**src/rtl/fp_pkg.sv**
```systemverilog
// Shared definitions for the single-precision normalize/round/pack back end:
// field widths, the mantissa and exponent widths used between stages, the
// special encodings and the control state encoding.
package fp_pkg;

  localparam int FRACTION = 23;
  localparam int EXPONENT = 8;
  localparam int BIAS     = 127;

  // Mantissa layout, MSB down: carry, hidden, fraction, G, R, S.
  localparam int MW   = FRACTION + 5;
  // Signed biased exponent width at the interface.
  localparam int EW   = EXPONENT + 2;
  // Internal exponent width; two extra bits so increments never wrap.
  localparam int XW   = EW + 2;
  // Significand width seen by the rounder (hidden bit plus fraction).
  localparam int SIGW = FRACTION + 1;

  localparam int          EXP_MAX = 2 * BIAS + 1;
  localparam logic [31:0] QNAN    = 32'h7FC0_0000;

  typedef enum logic [2:0] {
    IDLE,
    SPECIAL,
    NORM,
    ROUND,
    DONE
  } fsmState;

  // Assemble an IEEE-754 single-precision word from its three fields.
  function automatic logic [31:0] packWord(
    input logic                sign,
    input logic [EXPONENT-1:0] expField,
    input logic [FRACTION-1:0] fracField
  );
    return {sign, expField, fracField};
  endfunction

endpackage

```
**src/rtl/fp_round_rne.sv**
```systemverilog
// Round-to-nearest-even on a significand with its guard/round/sticky bits.
// Purely combinational; the caller handles the carry-out renormalization.
module fp_round_rne
  import fp_pkg::*;
(
  input  logic [SIGW-1:0] sigIn,
  input  logic [2:0]      grs,
  output logic [SIGW-1:0] sigOut,
  output logic            carryOut,
  output logic            inexact
);

  logic            roundUp;
  logic [SIGW:0]   sum;

  // Increment when above half, or exactly half with an odd LSB.
  always_comb begin
    roundUp  = grs[2] & (grs[1] | grs[0] | sigIn[0]);
    sum      = {1'b0, sigIn} + {{SIGW{1'b0}}, roundUp};
    sigOut   = sum[SIGW-1:0];
    carryOut = sum[SIGW];
    inexact  = |grs;
  end

endmodule

```
**src/rtl/fp_normalize_pack.sv**
```systemverilog
// Normalizes an unpacked FP result one shift per cycle, rounds it to nearest
// even and packs it into an IEEE-754 single-precision word, with valid/ready
// handshakes on both sides and a single operation in flight.
// Build option: define FP_DENORM_EN to produce subnormal results; without it
// tiny nonzero results are flushed to signed zero with underflow and inexact.
module fp_normalize_pack
  import fp_pkg::*;
(
  input  logic          clk,
  input  logic          rst,
  input  logic          in_valid,
  output logic          in_ready,
  input  logic          in_sign,
  input  logic [EW-1:0] in_exp,
  input  logic [MW-1:0] in_mant,
  input  logic          in_nan,
  input  logic          in_inf,
  output logic          out_valid,
  input  logic          out_ready,
  output logic [31:0]   out_result,
  output logic          out_overflow,
  output logic          out_underflow,
  output logic          out_inexact
);

  localparam logic signed [XW-1:0] EXP_ONE    = XW'(1);
  localparam logic signed [XW-1:0] TINY_LIMIT = XW'(-MW);
  localparam logic signed [XW-1:0] EXP_OVF    = XW'(EXP_MAX);

  fsmState                state;
  logic                   signR;
  logic signed [XW-1:0]   expR;
  logic [MW-1:0]          mantR;
  logic                   isNanR;
  logic                   isInfR;
  logic                   tinyR;

  logic signed [XW-1:0]   expInExt;
  logic                   tinyIn;

  logic [MW-1:0]          normMant;
  logic signed [XW-1:0]   normExp;
  logic                   normGoRound;

  logic [SIGW-1:0]        rndSig;
  logic                   rndCarry;
  logic                   rndInexact;

  logic [SIGW-1:0]        sigFinal;
  logic signed [XW-1:0]   expFinal;
  logic [31:0]            roundWord;
  logic                   roundOv;
  logic                   roundUf;
  logic                   roundInx;
  logic [31:0]            specialWord;

  assign in_ready = (state == IDLE);

  // Sign-extend the incoming exponent and spot operands far below the
  // smallest subnormal, which collapse straight to a sticky-only mantissa.
  always_comb begin
    expInExt = {{(XW-EW){in_exp[EW-1]}}, in_exp};
    tinyIn   = (expInExt <= TINY_LIMIT);
  end

  // One normalization step: decide the next mantissa/exponent or hand off.
  always_comb begin
    normMant    = mantR;
    normExp     = expR;
    normGoRound = 1'b0;
    if (tinyR) begin
      normMant = {{(MW-1){1'b0}}, |mantR};
      normExp  = EXP_ONE;
    end else if (mantR[MW-1] || (expR < EXP_ONE)) begin
      normMant = {1'b0, mantR[MW-1:2], mantR[1] | mantR[0]};
      normExp  = expR + EXP_ONE;
    end else if (mantR == '0) begin
      normGoRound = 1'b1;
    end else if (!mantR[MW-2] && (expR > EXP_ONE)) begin
      normMant = {mantR[MW-2:0], 1'b0};
      normExp  = expR - EXP_ONE;
    end else begin
      normGoRound = 1'b1;
    end
  end

  fp_round_rne uRound (
    .sigIn    (mantR[MW-2:3]),
    .grs      (mantR[2:0]),
    .sigOut   (rndSig),
    .carryOut (rndCarry),
    .inexact  (rndInexact)
  );

  // Finish rounding: renormalize on carry, then classify and pack.
  always_comb begin
    sigFinal  = rndCarry ? {1'b1, rndSig[SIGW-1:1]} : rndSig;
    expFinal  = rndCarry ? (expR + EXP_ONE) : expR;
    roundWord = packWord(signR, '0, '0);
    roundOv   = 1'b0;
    roundUf   = 1'b0;
    roundInx  = 1'b0;
    if (mantR == '0) begin
      roundWord = packWord(signR, '0, '0);
    end else if (expFinal >= EXP_OVF) begin
      roundWord = packWord(signR, '1, '0);
      roundOv   = 1'b1;
      roundInx  = 1'b1;
    end else if (sigFinal[SIGW-1]) begin
      roundWord = packWord(signR, expFinal[EXPONENT-1:0], sigFinal[FRACTION-1:0]);
      roundInx  = rndInexact;
    end else begin
`ifdef FP_DENORM_EN
      roundWord = packWord(signR, '0, sigFinal[FRACTION-1:0]);
      roundInx  = rndInexact;
      roundUf   = (|sigFinal[FRACTION-1:0]) & rndInexact;
`else
      roundWord = packWord(signR, '0, '0);
      roundInx  = 1'b1;
      roundUf   = 1'b1;
`endif
    end
  end

  // NaN wins over infinity; infinity keeps the operand sign.
  always_comb begin
    specialWord = isNanR ? QNAN : packWord(signR, '1, '0);
  end

  // Control FSM with registered outputs and operand registers.
  always_ff @(posedge clk) begin
    if (rst) begin
      state         <= IDLE;
      signR         <= 1'b0;
      expR          <= '0;
      mantR         <= '0;
      isNanR        <= 1'b0;
      isInfR        <= 1'b0;
      tinyR         <= 1'b0;
      out_valid     <= 1'b0;
      out_result    <= '0;
      out_overflow  <= 1'b0;
      out_underflow <= 1'b0;
      out_inexact   <= 1'b0;
    end else begin
      case (state)
        IDLE: begin
          if (in_valid) begin
            signR  <= in_sign;
            expR   <= expInExt;
            mantR  <= in_mant;
            isNanR <= in_nan;
            isInfR <= in_inf;
            tinyR  <= tinyIn & ~(in_nan | in_inf);
            state  <= (in_nan | in_inf) ? SPECIAL : NORM;
          end
        end
        SPECIAL: begin
          out_result    <= specialWord;
          out_overflow  <= 1'b0;
          out_underflow <= 1'b0;
          out_inexact   <= 1'b0;
          out_valid     <= 1'b1;
          state         <= DONE;
        end
        NORM: begin
          tinyR <= 1'b0;
          if (normGoRound) begin
            state <= ROUND;
          end else begin
            mantR <= normMant;
            expR  <= normExp;
          end
        end
        ROUND: begin
          out_result    <= roundWord;
          out_overflow  <= roundOv;
          out_underflow <= roundUf;
          out_inexact   <= roundInx;
          out_valid     <= 1'b1;
          state         <= DONE;
        end
        DONE: begin
          if (out_ready) begin
            out_valid <= 1'b0;
            state     <= IDLE;
          end
        end
        default: begin
          state     <= IDLE;
          out_valid <= 1'b0;
        end
      endcase
    end
  end

  // isInfR only steers the SPECIAL path decision taken at accept time; keep
  // it observable so the operand record stays complete.
  logic unusedInf;
  assign unusedInf = isInfR;

endmodule

```
**config.mk**
```make
export PLATFORM = ihp-sg13g2
export DESIGN_NAME = fp_normalize_pack
export DESIGN_NICKNAME = d
export VERILOG_FILES = /design/src/rtl/fp_pkg.sv /design/src/rtl/fp_round_rne.sv /design/src/rtl/fp_normalize_pack.sv
export SDC_FILE = /design/constraint.sdc
export NUM_CORES = 1
export LEC_CHECK = 0
export ABC_AREA = 1
export BUFFER_PORTS_ARGS = -buffer_cell sg13g2_buf_2
export CELL_PAD_IN_SITES_DETAIL_PLACEMENT = 1
export CELL_PAD_IN_SITES_GLOBAL_PLACEMENT = 2
export CORE_AREA = 20 20 205 208
export DETAILED_ROUTE_END_ITERATION = 16
export DIE_AREA = 0 0 225 228
export HOLD_SLACK_MARGIN = 0.1
export PLACE_DENSITY_LB_ADDON = 0.1
export RECOVER_POWER = 25
export SLEW_MARGIN = 20
export SYNTH_ARGS = -nofsm -noshare
export SYNTH_HDL_FRONTEND = slang
export SYNTH_HIERARCHICAL = 1
export SYNTH_SLANG_ARGS = --single-unit
export TNS_END_PERCENT = 10
```
**constraint.sdc**
```tcl
create_clock -name clk -period 2.8 [get_ports clk]
set_clock_uncertainty 0.2 [all_clocks]
set_input_delay 0.42 -clock clk [delete_from_list [all_inputs] [get_ports clk]]
set_output_delay 0.42 -clock clk [all_outputs]
set_load 0.05 [all_outputs]
```
==> results of run 1 <==
## flip-flops by register name (all words and copies together) (netlist names)
name	cells
out_overflow	1
out_underflow	1
isNanR	1
tinyR	1
out_result	32
state	3
out_valid	1
mantR	28
out_inexact	1
expR	12
signR	1
## final timing paths
path             from             to  slack, ps  cells past startpoint
max          mantR[3]  out_result[2]        240                     17
min            isNanR         isNanR        100                      2
max reg2reg  mantR[3]  out_result[2]        240                     17
min reg2reg    isNanR         isNanR        100                      2
## Yosys cell counts, drive strengths merged
master,n,area share (%)
buf,52,5.7
and2,1,0.090
nand4,8,0.86
nor4,9,0.97
nand2b,8,0.77
nand3,51,4.6
a21o,2,0.25
a22oi,40,4.3
inv,77,4.2
tiehi,1,0.072
dfrbpq,82,40
nor3,17,2.0
nor2b,31,2.8
nor2,50,3.9
o21ai,90,8.1
xnor2,15,2.1
nand2,139,10
and4,1,0.14
xor2,8,1.1
a221oi,2,0.29
a21oi,83,7.5
nand3b,1,0.13
or3,1,0.13
## metal layers
metal	up-vias	GRT usage (%)	part of all wire (%)
Metal5	-	0	0.011
Metal1	3024	-	-
Metal3	69	12.65	48
Metal2	2591	16.83	50
Metal4	2	0	1.3
## worst min-delay path, stage by stage (launching register included)
cell	delay, ps
dfrbpq_1	180
inv_1	30
a21oi_1	50
## cells by family (layout without fill, tap and decap cells)
group                     after synthesis  after routing  share of synthesized area [%]
xor gates and xnor gates               23             23                          3.294
DFF                                    82             82                          39.63
buffers and inverters                 129            281                          9.935
other                                   1             82                        0.07161
AOI/OAI and AO/OA                     217            217                          20.41
and+or+nand+nor                       317            317                          26.66
## area by class of cell
| cell class | instances | area (um^2) |
|---|---|---|
| fill | 2601 | 21850 |
| multi-input combinational | 557 | 5113 |
| sequential | 82 | 4021 |
| timing repair buffer | 173 | 1395 |
| clock buffer | 17 | 749.3 |
| tie | 82 | 595.1 |
| inverter | 77 | 428.2 |
| clock inverter | 14 | 76.20 |
## where the power goes
group          switching, W  internal (W)  total, W
Clock              0.000433      0.000870   0.00130
Sequential         0.000189       0.00188   0.00207
Combinational      0.000893      0.000463   0.00136
## per-stage QoR
| step | std cells | instance area, um^2 | worst slack, ps | hold slack [ps] | setup TNS (ps) |
|---|---|---|---|---|---|
| 3_5_place_dp | 964 | 11510 | 32.36 | 92.57 | 0 |
| 4_1_cts | 995 | 12330 | 31.98 | 100.5 | 0 |
| 3_3_place_gp | 964 | 11510 | 110.1 | 79.63 | 0 |
| 6_report | 1002 | 12380 | 238.3 | 97.69 | 0 |
| 2_1_floorplan | 850 | 10720 | 253.6 | 66.20 | 0 |
| 5_1_grt | 1002 | 12380 | -15.40 | 110.2 | -40.97 |
## repair_timing
action	4_1_cts	5_1_grt
hold buffers	0	0
endpoints found under the setup margin	0	32
setup buffers	0	7
hold endpoints to repair	0	0
resized for setup	0	15
==> metrics.md, run 1 <==
| Metric | Value |
|---|---|
| Max-cap violations | 0 |
| Metal2 wire length | 13890 um |
| Worst EP required | 2770 ps |
| Max FO, Critical Path | 8 |
| Share of post-route cells with drive strength above 1 | 12.38% |
| Std cell rows | 49 |
| ANT nets after route | 0 |
| Well Taps | 0 |
| Slew Viols, Final | 0 |
| Syn-to-layout area delta | 22.10% |
| Vias per inst | about 5.7 |
| Mapped Area | 0.01014 mm^2 |
| Setup crit end kind | register |
| Ant. Diodes | 0 |
| Final wirelength | 27570 um |
| CORE AREA | 0.03423 mm^2 |
| DIE AREA | 0.05130 mm^2 |
| Final setup viols | 0 |
| Worst path bufs/invs | 3 |
| CTS tree | built |
| Metal3 WL | 13320 um |
| Metal4 wire length | 352 um |
| Largest net degree at the start of global routing | 17 |
| Routed len/inst | around 28 um |
| Most frequent cells in the layout | 130 x nand2_1, 102 x buf_1, 90 x o21ai_1 |
| Hold WC Path Type | reg -> reg |
| Unrepaired setup endpoints after global routing | yes |
| Chip height | 228 um |
| F_max | between 300 and 400 MHz |
| Slowest-stage cell, CP | dfrbpq_2 |
| Remaining DRCs | 0 |
| Io pins | 82 |
| Power per cell area | 381.9 mW/mm^2 |
| Clock Sinks | between 80 and 90 |
| Detailed Route Iter0 Violations | 227 |
| TritonRoute pass-1 iters | 5 |
| Mapped Cells | between 700 and 800 |
| Vias in the first global route | 6106 |
| IR drop worst, VDD | 6727 uV |
| Port Buffers | 81 |
| Worst-Skew Late Latency | 300 ps |
| Final period utilization | roughly nine tenths |
| Total number of yosys warnings | 4 |
| Max-fanout violation count | 1 |
| Post-layout util | between 30% and 40% |
| Critical path type | reg -> reg |
| Initial antenna violation count | 0 |
| Worst-Margin Slew | 351.4 ps |
| Post-DP HPWL | 22400 um |
| Total grt overflow | 0 |
| Final Power | 0.004727 W |
| Outcome | complete, but fails checks |
| Die width | approximately 230 um |
| WP data arrival | ~2500 ps |
| Synthesized area per cell | 13.18 um^2 |
| CP peak stage delay | approximately 220 ps |
| Post-synthesis sequential area ratio | about two fifths |
| Gpl congestion | ~0.50 |
| #FFs+latches synth | 82 |
| Lkg Pwr | 1319 nW |
| CP top delay family | simple AND/OR/NAND/NOR gates |
| H-tree Lvls | 4 |
| Clock slew at reported path FFs | 30 ps |
| Fin. Hold Viols | 0 |
| Global-route wire length before repair | 42270 um |
| Total routing usage reported by global routing | 7.260% |
| Crit-path cells | nand2_2, nor3_2, nand4_1, nor3_2, nand4_1, nor2_2, nand4_1, nor2b_2, buf_4, buf_1, a21oi_1, nand2_1, nand2_2, nand2_2, buf_1, nand3_1, a21oi_1 |
| Slew margin rel. | 85.98% |
| Yosys cell types | 33 |
| Root Driver | buf_8 |
| CTS Buffer Depth | 2 |
| Final min period | 2562 ps |
| Initial Utilization | between 20% and 30% |
| Startpoint types | register |
| Via count | 5686 |
| # nets final | 1035 |
| Violated checks | max-fanout violations |
| Most common cell after layout, fill and taps aside | nand2_1 |
| Num CTS Buffers | 17 |
Note: power is estimated with default switching activity, not from simulation.
==> inputs of run 2 (changes only) <==
--- a/config.mk
+++ b/config.mk
@@ -9,15 +9,14 @@
 export BUFFER_PORTS_ARGS = -buffer_cell sg13g2_buf_2
 export CELL_PAD_IN_SITES_DETAIL_PLACEMENT = 1
 export CELL_PAD_IN_SITES_GLOBAL_PLACEMENT = 2
-export CORE_AREA = 20 20 205 208
+export CORE_AREA = 20 20 199 202
 export DETAILED_ROUTE_END_ITERATION = 16
-export DIE_AREA = 0 0 225 228
+export DIE_AREA = 0 0 219 222
 export HOLD_SLACK_MARGIN = 0.1
 export PLACE_DENSITY_LB_ADDON = 0.1
 export RECOVER_POWER = 25
 export SLEW_MARGIN = 20
 export SYNTH_ARGS = -nofsm -noshare
 export SYNTH_HDL_FRONTEND = slang
-export SYNTH_HIERARCHICAL = 1
 export SYNTH_SLANG_ARGS = --single-unit
 export TNS_END_PERCENT = 10
==> metrics.md, run 2 <==
| Metric | Value |
|---|---|
| CTS tree | built |
| Num CTS Buffers | 17 |
| Well Taps | 0 |
| Metal3 Track Usage GR | between 10% and 20% |
| Power Internal | 0.003204 W |
| Post-synthesis sequential area ratio | 42.40% |
| Most Crowded Layer GR | Metal2 |
| Top reg by flops | out_result |
| Io pins | 82 |
| Final period utilization | between 90% and 100% |
| #FFs+latches synth | about 80 |
| Layout fillers | 2369 |
| Seq pwr share | 42.9% |
| GR Util Metal4 | 0% |
| Setup ws final | 244.2 ps |
| Final min period | 2556 ps |
| Initial antenna violation count | 0 |
| Setup crit end kind | register |
| Via count | ~5300 |
| Startpoint types | register |
| Total routing usage reported by global routing | 7.167% |
| WP data arrival | 2530 ps |
| Gpl congestion | slightly above 0.5 |
| TritonRoute pass-1 iters | 4 |
| Worst-Margin Slew | 319.9 ps |
| Most common cell after layout, fill and taps aside | a21oi_1 |
| Crit-path cells | nand2_2, nor3_2, nand4_1, nor3_2, nand4_1, buf_2, nor3_2, inv_1, nor2_1, a21oi_2, inv_1, buf_2, buf_2, nand4_1, a21oi_1 |
| Cells taking the most area after synthesis | dfrbpq_1 42%, a21oi_1 11%, nand2_1 7.8% |
| CORE AREA | 0.03172 mm^2 |
| Std cell rows | 47 |
| Synth top area share | 42.40% |
| CP top delay family | simple AND/OR/NAND/NOR gates |
| H-tree Lvls | 4 |
| Clock Sinks | 82 |
| Slew Viols, Final | 0 |
| Comb power frac | 29.7% |
| Max-cap violations | 0 |
| Vias per inst | 5.809 |
| Final wirelength | 25420 um |
| Switching share of power | around a third |
| Slew margin rel. | between 80% and 90% |
| Outcome | complete, but fails checks |
| Global-route wire length before repair | ~40000 um |
| Remaining DRCs | 0 |
| Mapped Cells | 689 |
| Metal4 wire length | 74 um |
| # nets final | 948 |
| Clock Power Share | 27.3% |
| IR drop worst, VDD | ~6700 uV |
| Clock slew at reported path FFs | 30 ps |
| Unrepaired setup endpoints after global routing | no |
| Detailed Route Iter0 Violations | around 270 |
| Switching power | about 0.0016 W |
| Biggest regs | out_result: 32 flops, mantR: 28 flops, expR: 12 flops |
| Place WS | 119.2 ps |
| Port Buffers | just over 80 |
| F_max | 391.3 MHz |
| Number of flip-flops in the largest register | 32 |
| Slowest-stage cell, CP | dfrbpq_1 |
| Metal3 WL | 12690 um |
| Metal2 wire length | 12660 um |
| Routed len/inst | 27.78 um |
| Hold WC Path Type | reg -> reg |
| Worst-Skew Late Latency | 300 ps |
| Post-DP HPWL | 20880 um |
| Root Driver | buf_8 |
| Final setup viols | 0 |
| Worst EP required | 2770 ps |
| Initial Utilization | 29.87% |
| Chip height | 222 um |
| Metal2 Use GR | between 10% and 20% |
| Die width | 219 um |
| Share of post-route cells with drive strength above 1 | 11.26% |
| Vias in the first global route | 5963 |
| Ant. Diodes | 0 |
| CP peak stage delay | 230 ps |
| Max-fanout violation count | 1 |
| Worst path bufs/invs | 5 |
| Largest net degree at the start of global routing | 17 |
| Top cells by count, synth | 119 x a21oi_1, 102 x nand2_1, 82 x dfrbpq_1 |
| DIE AREA | 0.04862 mm^2 |
| Syn-to-layout area delta | 24.30% |
| Violated checks | max-fanout violations |
| Mapped Area | about 0.0095 mm^2 |
| CTS Buffer Depth | 2 |
| Max FO, Critical Path | 8 |
| Synthesized area per cell | 13.75 um^2 |
| ANT nets after route | 0 |
| Fin. Hold Viols | 0 |
| Yosys cell types | 28 |
| Total number of yosys warnings | 1 |
| Most used flip-flop cell after synthesis | dfrbpq_1 |
| Leading area contributor after synthesis | dfrbpq_1 |
| Critical path type | reg -> reg |
| Power per cell area | slightly above 400 mW/mm^2 |
| Count leader, synth | a21oi_1 |
| Lkg Pwr | 1210 nW |
| Total grt overflow | 0 |
| Setup TNS | 0 ps |
| Most frequent cells in the layout | 119 x a21oi_1, 102 x nand2_1, 98 x buf_1 |
==> run 2: changes by cell type after synthesis, moves of 8 or more <==
cell / before / now
buf_2: 12 / 0
nor2b_1: 29 / 7
a21oi_1: 81 / 119
inv_1: 74 / 64
nand2_1: 130 / 102
xor2_1: 8 / 0
nor2_1: 42 / 33
nand4_1: 8 / 29
o21ai_1: 90 / 60
nand3_1: 51 / 23
buf_1: 29 / 40
xnor2_1: 15 / 28
==> run 2: metal layers <==
metal   part of all wire (%)  up-vias
Metal4                  0.29        0
Metal2                    50     2478
Metal3                    50       27
Metal5                     0        -
Metal1                     -     2810
==> run 2: cell type report <==
cell class | count | area, um^2 | area share, %
clock buffers | 17 | 749.3 | 6.362
clock inverters | 14 | 76.20 | 0.6469
inverters | 67 | 370.1 | 3.142
multi-input cells | 490 | 4623 | 39.25
flip-flops and latches | 82 | 4017 | 34.10
tie cells | 82 | 595.1 | 5.052
repair buffers | 163 | 1348 | 11.44
==> run 2: kinds of logic after synthesis <==
family	Yosys count	share of synthesized area, %
buf+inv	116	8.828
compound gates	230	23.60
xor+xnor	28	4.289
simple gates	232	20.81
flops	82	42.40
other cells	1	0.07659
==> run 2: final timing paths <==
kind	endpoint	startpoint	slack [ps]	cells past startpoint
min	isNanR	isNanR	100	2
min reg2reg	isNanR	isNanR	100	2
max	out_result[13]	mantR[3]	240	15
max reg2reg	out_result[13]	mantR[3]	240	15
==> run 2: per-stage QoR <==
step                cell area (um^2)  cells  util [%]  power, W  hold WS (ps)
floorplan                      10060    770         -  0.003021         66.19
global placement               10910    877     34.40  0.003464         80.83
detailed placement             10910    877     34.40  0.003479         87.15
CTS                            11790    911     37.15  0.004808         104.5
global route                   11780    915     37.13  0.005050         122.5
finish                         11780    915     37.13  0.004758         100.2
==> run 2: what timing repair did <==
item | CTS | global route
endpoints found under the hold margin | 5 | 0
resized for setup | 0 | 2
hold buffers | 3 | 0
setup buffers | 0 | 4
setup endpoints to repair | 0 | 29
==> run 2: worst min-delay path: cells and delay by family, from the launching register on <==
kind | cells | cell delay (ps)
DFF | 1 | 180
AOI/OAI and AO/OA | 1 | 50
buffers and inverters | 1 | 40
==> run 2: power groups by stage <==
stage / registers (W) / logic (W) / clock network (W)
floorplan: 0.00205 / 0.000968 / 0
global placement: 0.00205 / 0.00141 / 0
detailed placement: 0.00206 / 0.00142 / 0
CTS: 0.00204 / 0.00143 / 0.00133
global route: 0.00207 / 0.00160 / 0.00138
finish: 0.00204 / 0.00141 / 0.00130
==> inputs of run 3 (changes only) <==
==> constraint.sdc (replaced) <==
create_clock -name clk -period 2.5 [get_ports clk]
set_clock_uncertainty 0.2 [all_clocks]
set_input_delay 0.375 -clock clk [delete_from_list [all_inputs] [get_ports clk]]
set_output_delay 0.375 -clock clk [all_outputs]
set_load 0.05 [all_outputs]
==> metrics.md, run 3 (synthesized netlist as in run 2, its figures left out) <==
| Metric | Value |
|---|---|
| Outcome | complete, but fails checks |
| Violated checks | max-fanout violations |
| Post-DP HPWL | 20720 um |
| Worst Hold Endpoint | out_result[6] |
| Remaining DRCs | 0 |
| F_max | 434.7 MHz |
| Power per cell area | 439.2 mW/mm^2 |
| H-tree Lvls | 4 |
| Startpoint types | register |
| Max-fanout violation count | 1 |
| Max FO, Critical Path | 7 |
| Initial antenna violation count | 0 |
| Final min period | 2301 ps |
| Port Buffers | 81 |
| Global-route wire length before repair | 39360 um |
| Io pins | 82 |
| R2R depth | 19 |
| CTS Buffer Depth | 2 |
| Hold slack | 100.3 ps |
| Worst path bufs/invs | 6 |
| R2R setup slack | approximately 200 ps |
| Hold WC Path Type | reg -> reg |
| Detailed Route Iter0 Violations | 226 |
| Share of post-route cells with drive strength above 1 | 12.24% |
| Via count | ~5400 |
| Critical path type | reg -> reg |
| Slew margin rel. | between 80% and 90% |
| Largest net degree at the start of global routing | 17 |
| Most frequent cells in the layout | 119 x a21oi_1, 105 x buf_1, 99 x nand2_1 |
| TritonRoute pass-1 iters | 4 |
| Slew Viols, Final | 0 |
| Std cell rows | 47 |
| Total routing usage reported by global routing | 7.089% |
| Die width | 219 um |
| Total grt overflow | 0 |
| Fin. Hold Viols | 0 |
| Final setup viols | 0 |
| WHS Path Cells | 2 |
| Max-cap violations | 0 |
| Setup TNS | 0 ps |
| Post-layout util | 38.66% |
| Min-delay src | out_result[6] |
| DIE AREA | 0.04862 mm^2 |
| Biggest regs | out_result: 32 flops, mantR: 28 flops, expR: 12 flops |
| ANT nets after route | 0 |
| Vias per inst | 5.704 |
| Crit-path cells | inv_2, nor3_2, nand4_1, nor3_2, nand4_1, buf_2, buf_1, nor3_2, buf_8, nand3_1, nand2_1, nor2_2, nand3_1, nand2_2, nand2_2, buf_8, buf_1, nand4_1, a21oi_1 |
| CORE AREA | 0.03172 mm^2 |
| Worst-Skew Late Latency | ~300 ps |
| # nets final | 981 |
| WP data arrival | 2280 ps |
| Worst-Margin Slew | 402.2 ps |
| CP peak stage delay | 190 ps |
| Setup crit end kind | register |
| Reg-to-Reg Start | mantR[4] |
| Lkg Pwr | 1182 nW |
| Gpl congestion | 0.5008 |
| Initial Utilization | 29.87% |
| Syn-to-layout area delta | 29.41% |
| Root Driver | buf_8 |
| Clock Sinks | between 80 and 90 |
| Final period utilization | 92.02% |
| Ant. Diodes | 0 |
| Clock slew at reported path FFs | around 30 ps |
| Slowest-stage cell, CP | dfrbpq_1 |
| Chip height | ~220 um |
| Routed len/inst | 26.55 um |
| Most common cell after layout, fill and taps aside | a21oi_1 |
| CP top delay family | simple AND/OR/NAND/NOR gates |
| Number of flip-flops in the largest register | 32 |
| Terminus of the critical flop-to-flop path | out_result[6] |
| Worst EP required | approximately 2500 ps |
| Final wirelength | 25170 um |
| Well Taps | 0 |
| Vias in the first global route | 6067 |
| Top reg by flops | out_result |
| CTS tree | built |
| IR drop worst, VDD | 5143 uV |
| Num CTS Buffers | 17 |
run 3: worst register-to-register path, stage by stage, from the launching register on:
cell and delay [ps]:
dfrbpq_1 190, inv_2 50, nor3_2 110, nand4_1 150, nor3_2 110, nand4_1 110
buf_2 120, buf_1 110, nor3_2 110, buf_8 110, nand3_1 70, nand2_1 100
nor2_2 50, nand3_1 50, nand2_2 60, nand2_2 80, buf_8 100, buf_1 90
nand4_1 130, a21oi_1 80
run 3: repair_timing:
| item | in CTS | in global routing |
|---|---|---|
| hold buffers | 20 | 0 |
| endpoints found under the setup margin | 0 | 43 |
| resized for setup | 0 | 8 |
| endpoints found under the hold margin | 20 | 0 |
| setup buffers | 0 | 2 |
run 3: layer usage:
layer / wire [um] / GRT usage (%)
Metal3: 12560 / 12.66
Metal5: 6 / 0
Metal2: 12370 / 16.01
Metal4: 237 / 0.02762
run 3: worst max path at each step:
| stage | end | start | slack [ps] | cells past startpoint |
|---|---|---|---|---|
| final | out_result[6] | mantR[4] | 200 | 19 |
| after global routing | out_result[21] | expR[1] | -2 | 18 |
| after CTS | out_result[6] | expR[1] | 30 | 19 |
| after detailed placement | out_result[6] | expR[1] | 50 | 19 |
| after global placement | out_result[10] | expR[1] | 130 | 19 |
| after floorplan | out_result[25] | mantR[3] | 210 | 19 |
run 3: layout make-up:
type | count | area, um^2
Sequential cell | 82 | 4017
Clock buffer | 17 | 749.3
Clock inverter | 14 | 76.20
Fill cell | 2375 | 19460
Multi-Input combinational cell | 490 | 4638
Tie cell | 82 | 595.1
Inverter | 67 | 370.1
Timing Repair Buffer | 196 | 1818
run 3: per-stage QoR:
stage          std cells  cell area, um^2  power [W]  setup WS [ps]
6_report             948            12260   0.005387          199.5
5_1_grt              948            12260   0.005719         -1.775
4_1_cts              946            12270   0.005443          31.00
3_5_place_dp         895            11120   0.003945          52.07
3_3_place_gp         895            11120   0.003923          126.8
2_1_floorplan        770            10060   0.003383          213.8
run 3: power by group:
group / switching (W) / internal (W)
clock: 0.000465 / 0.000975
combinational: 0.00110 / 0.000563
sequential: 0.000167 / 0.00212
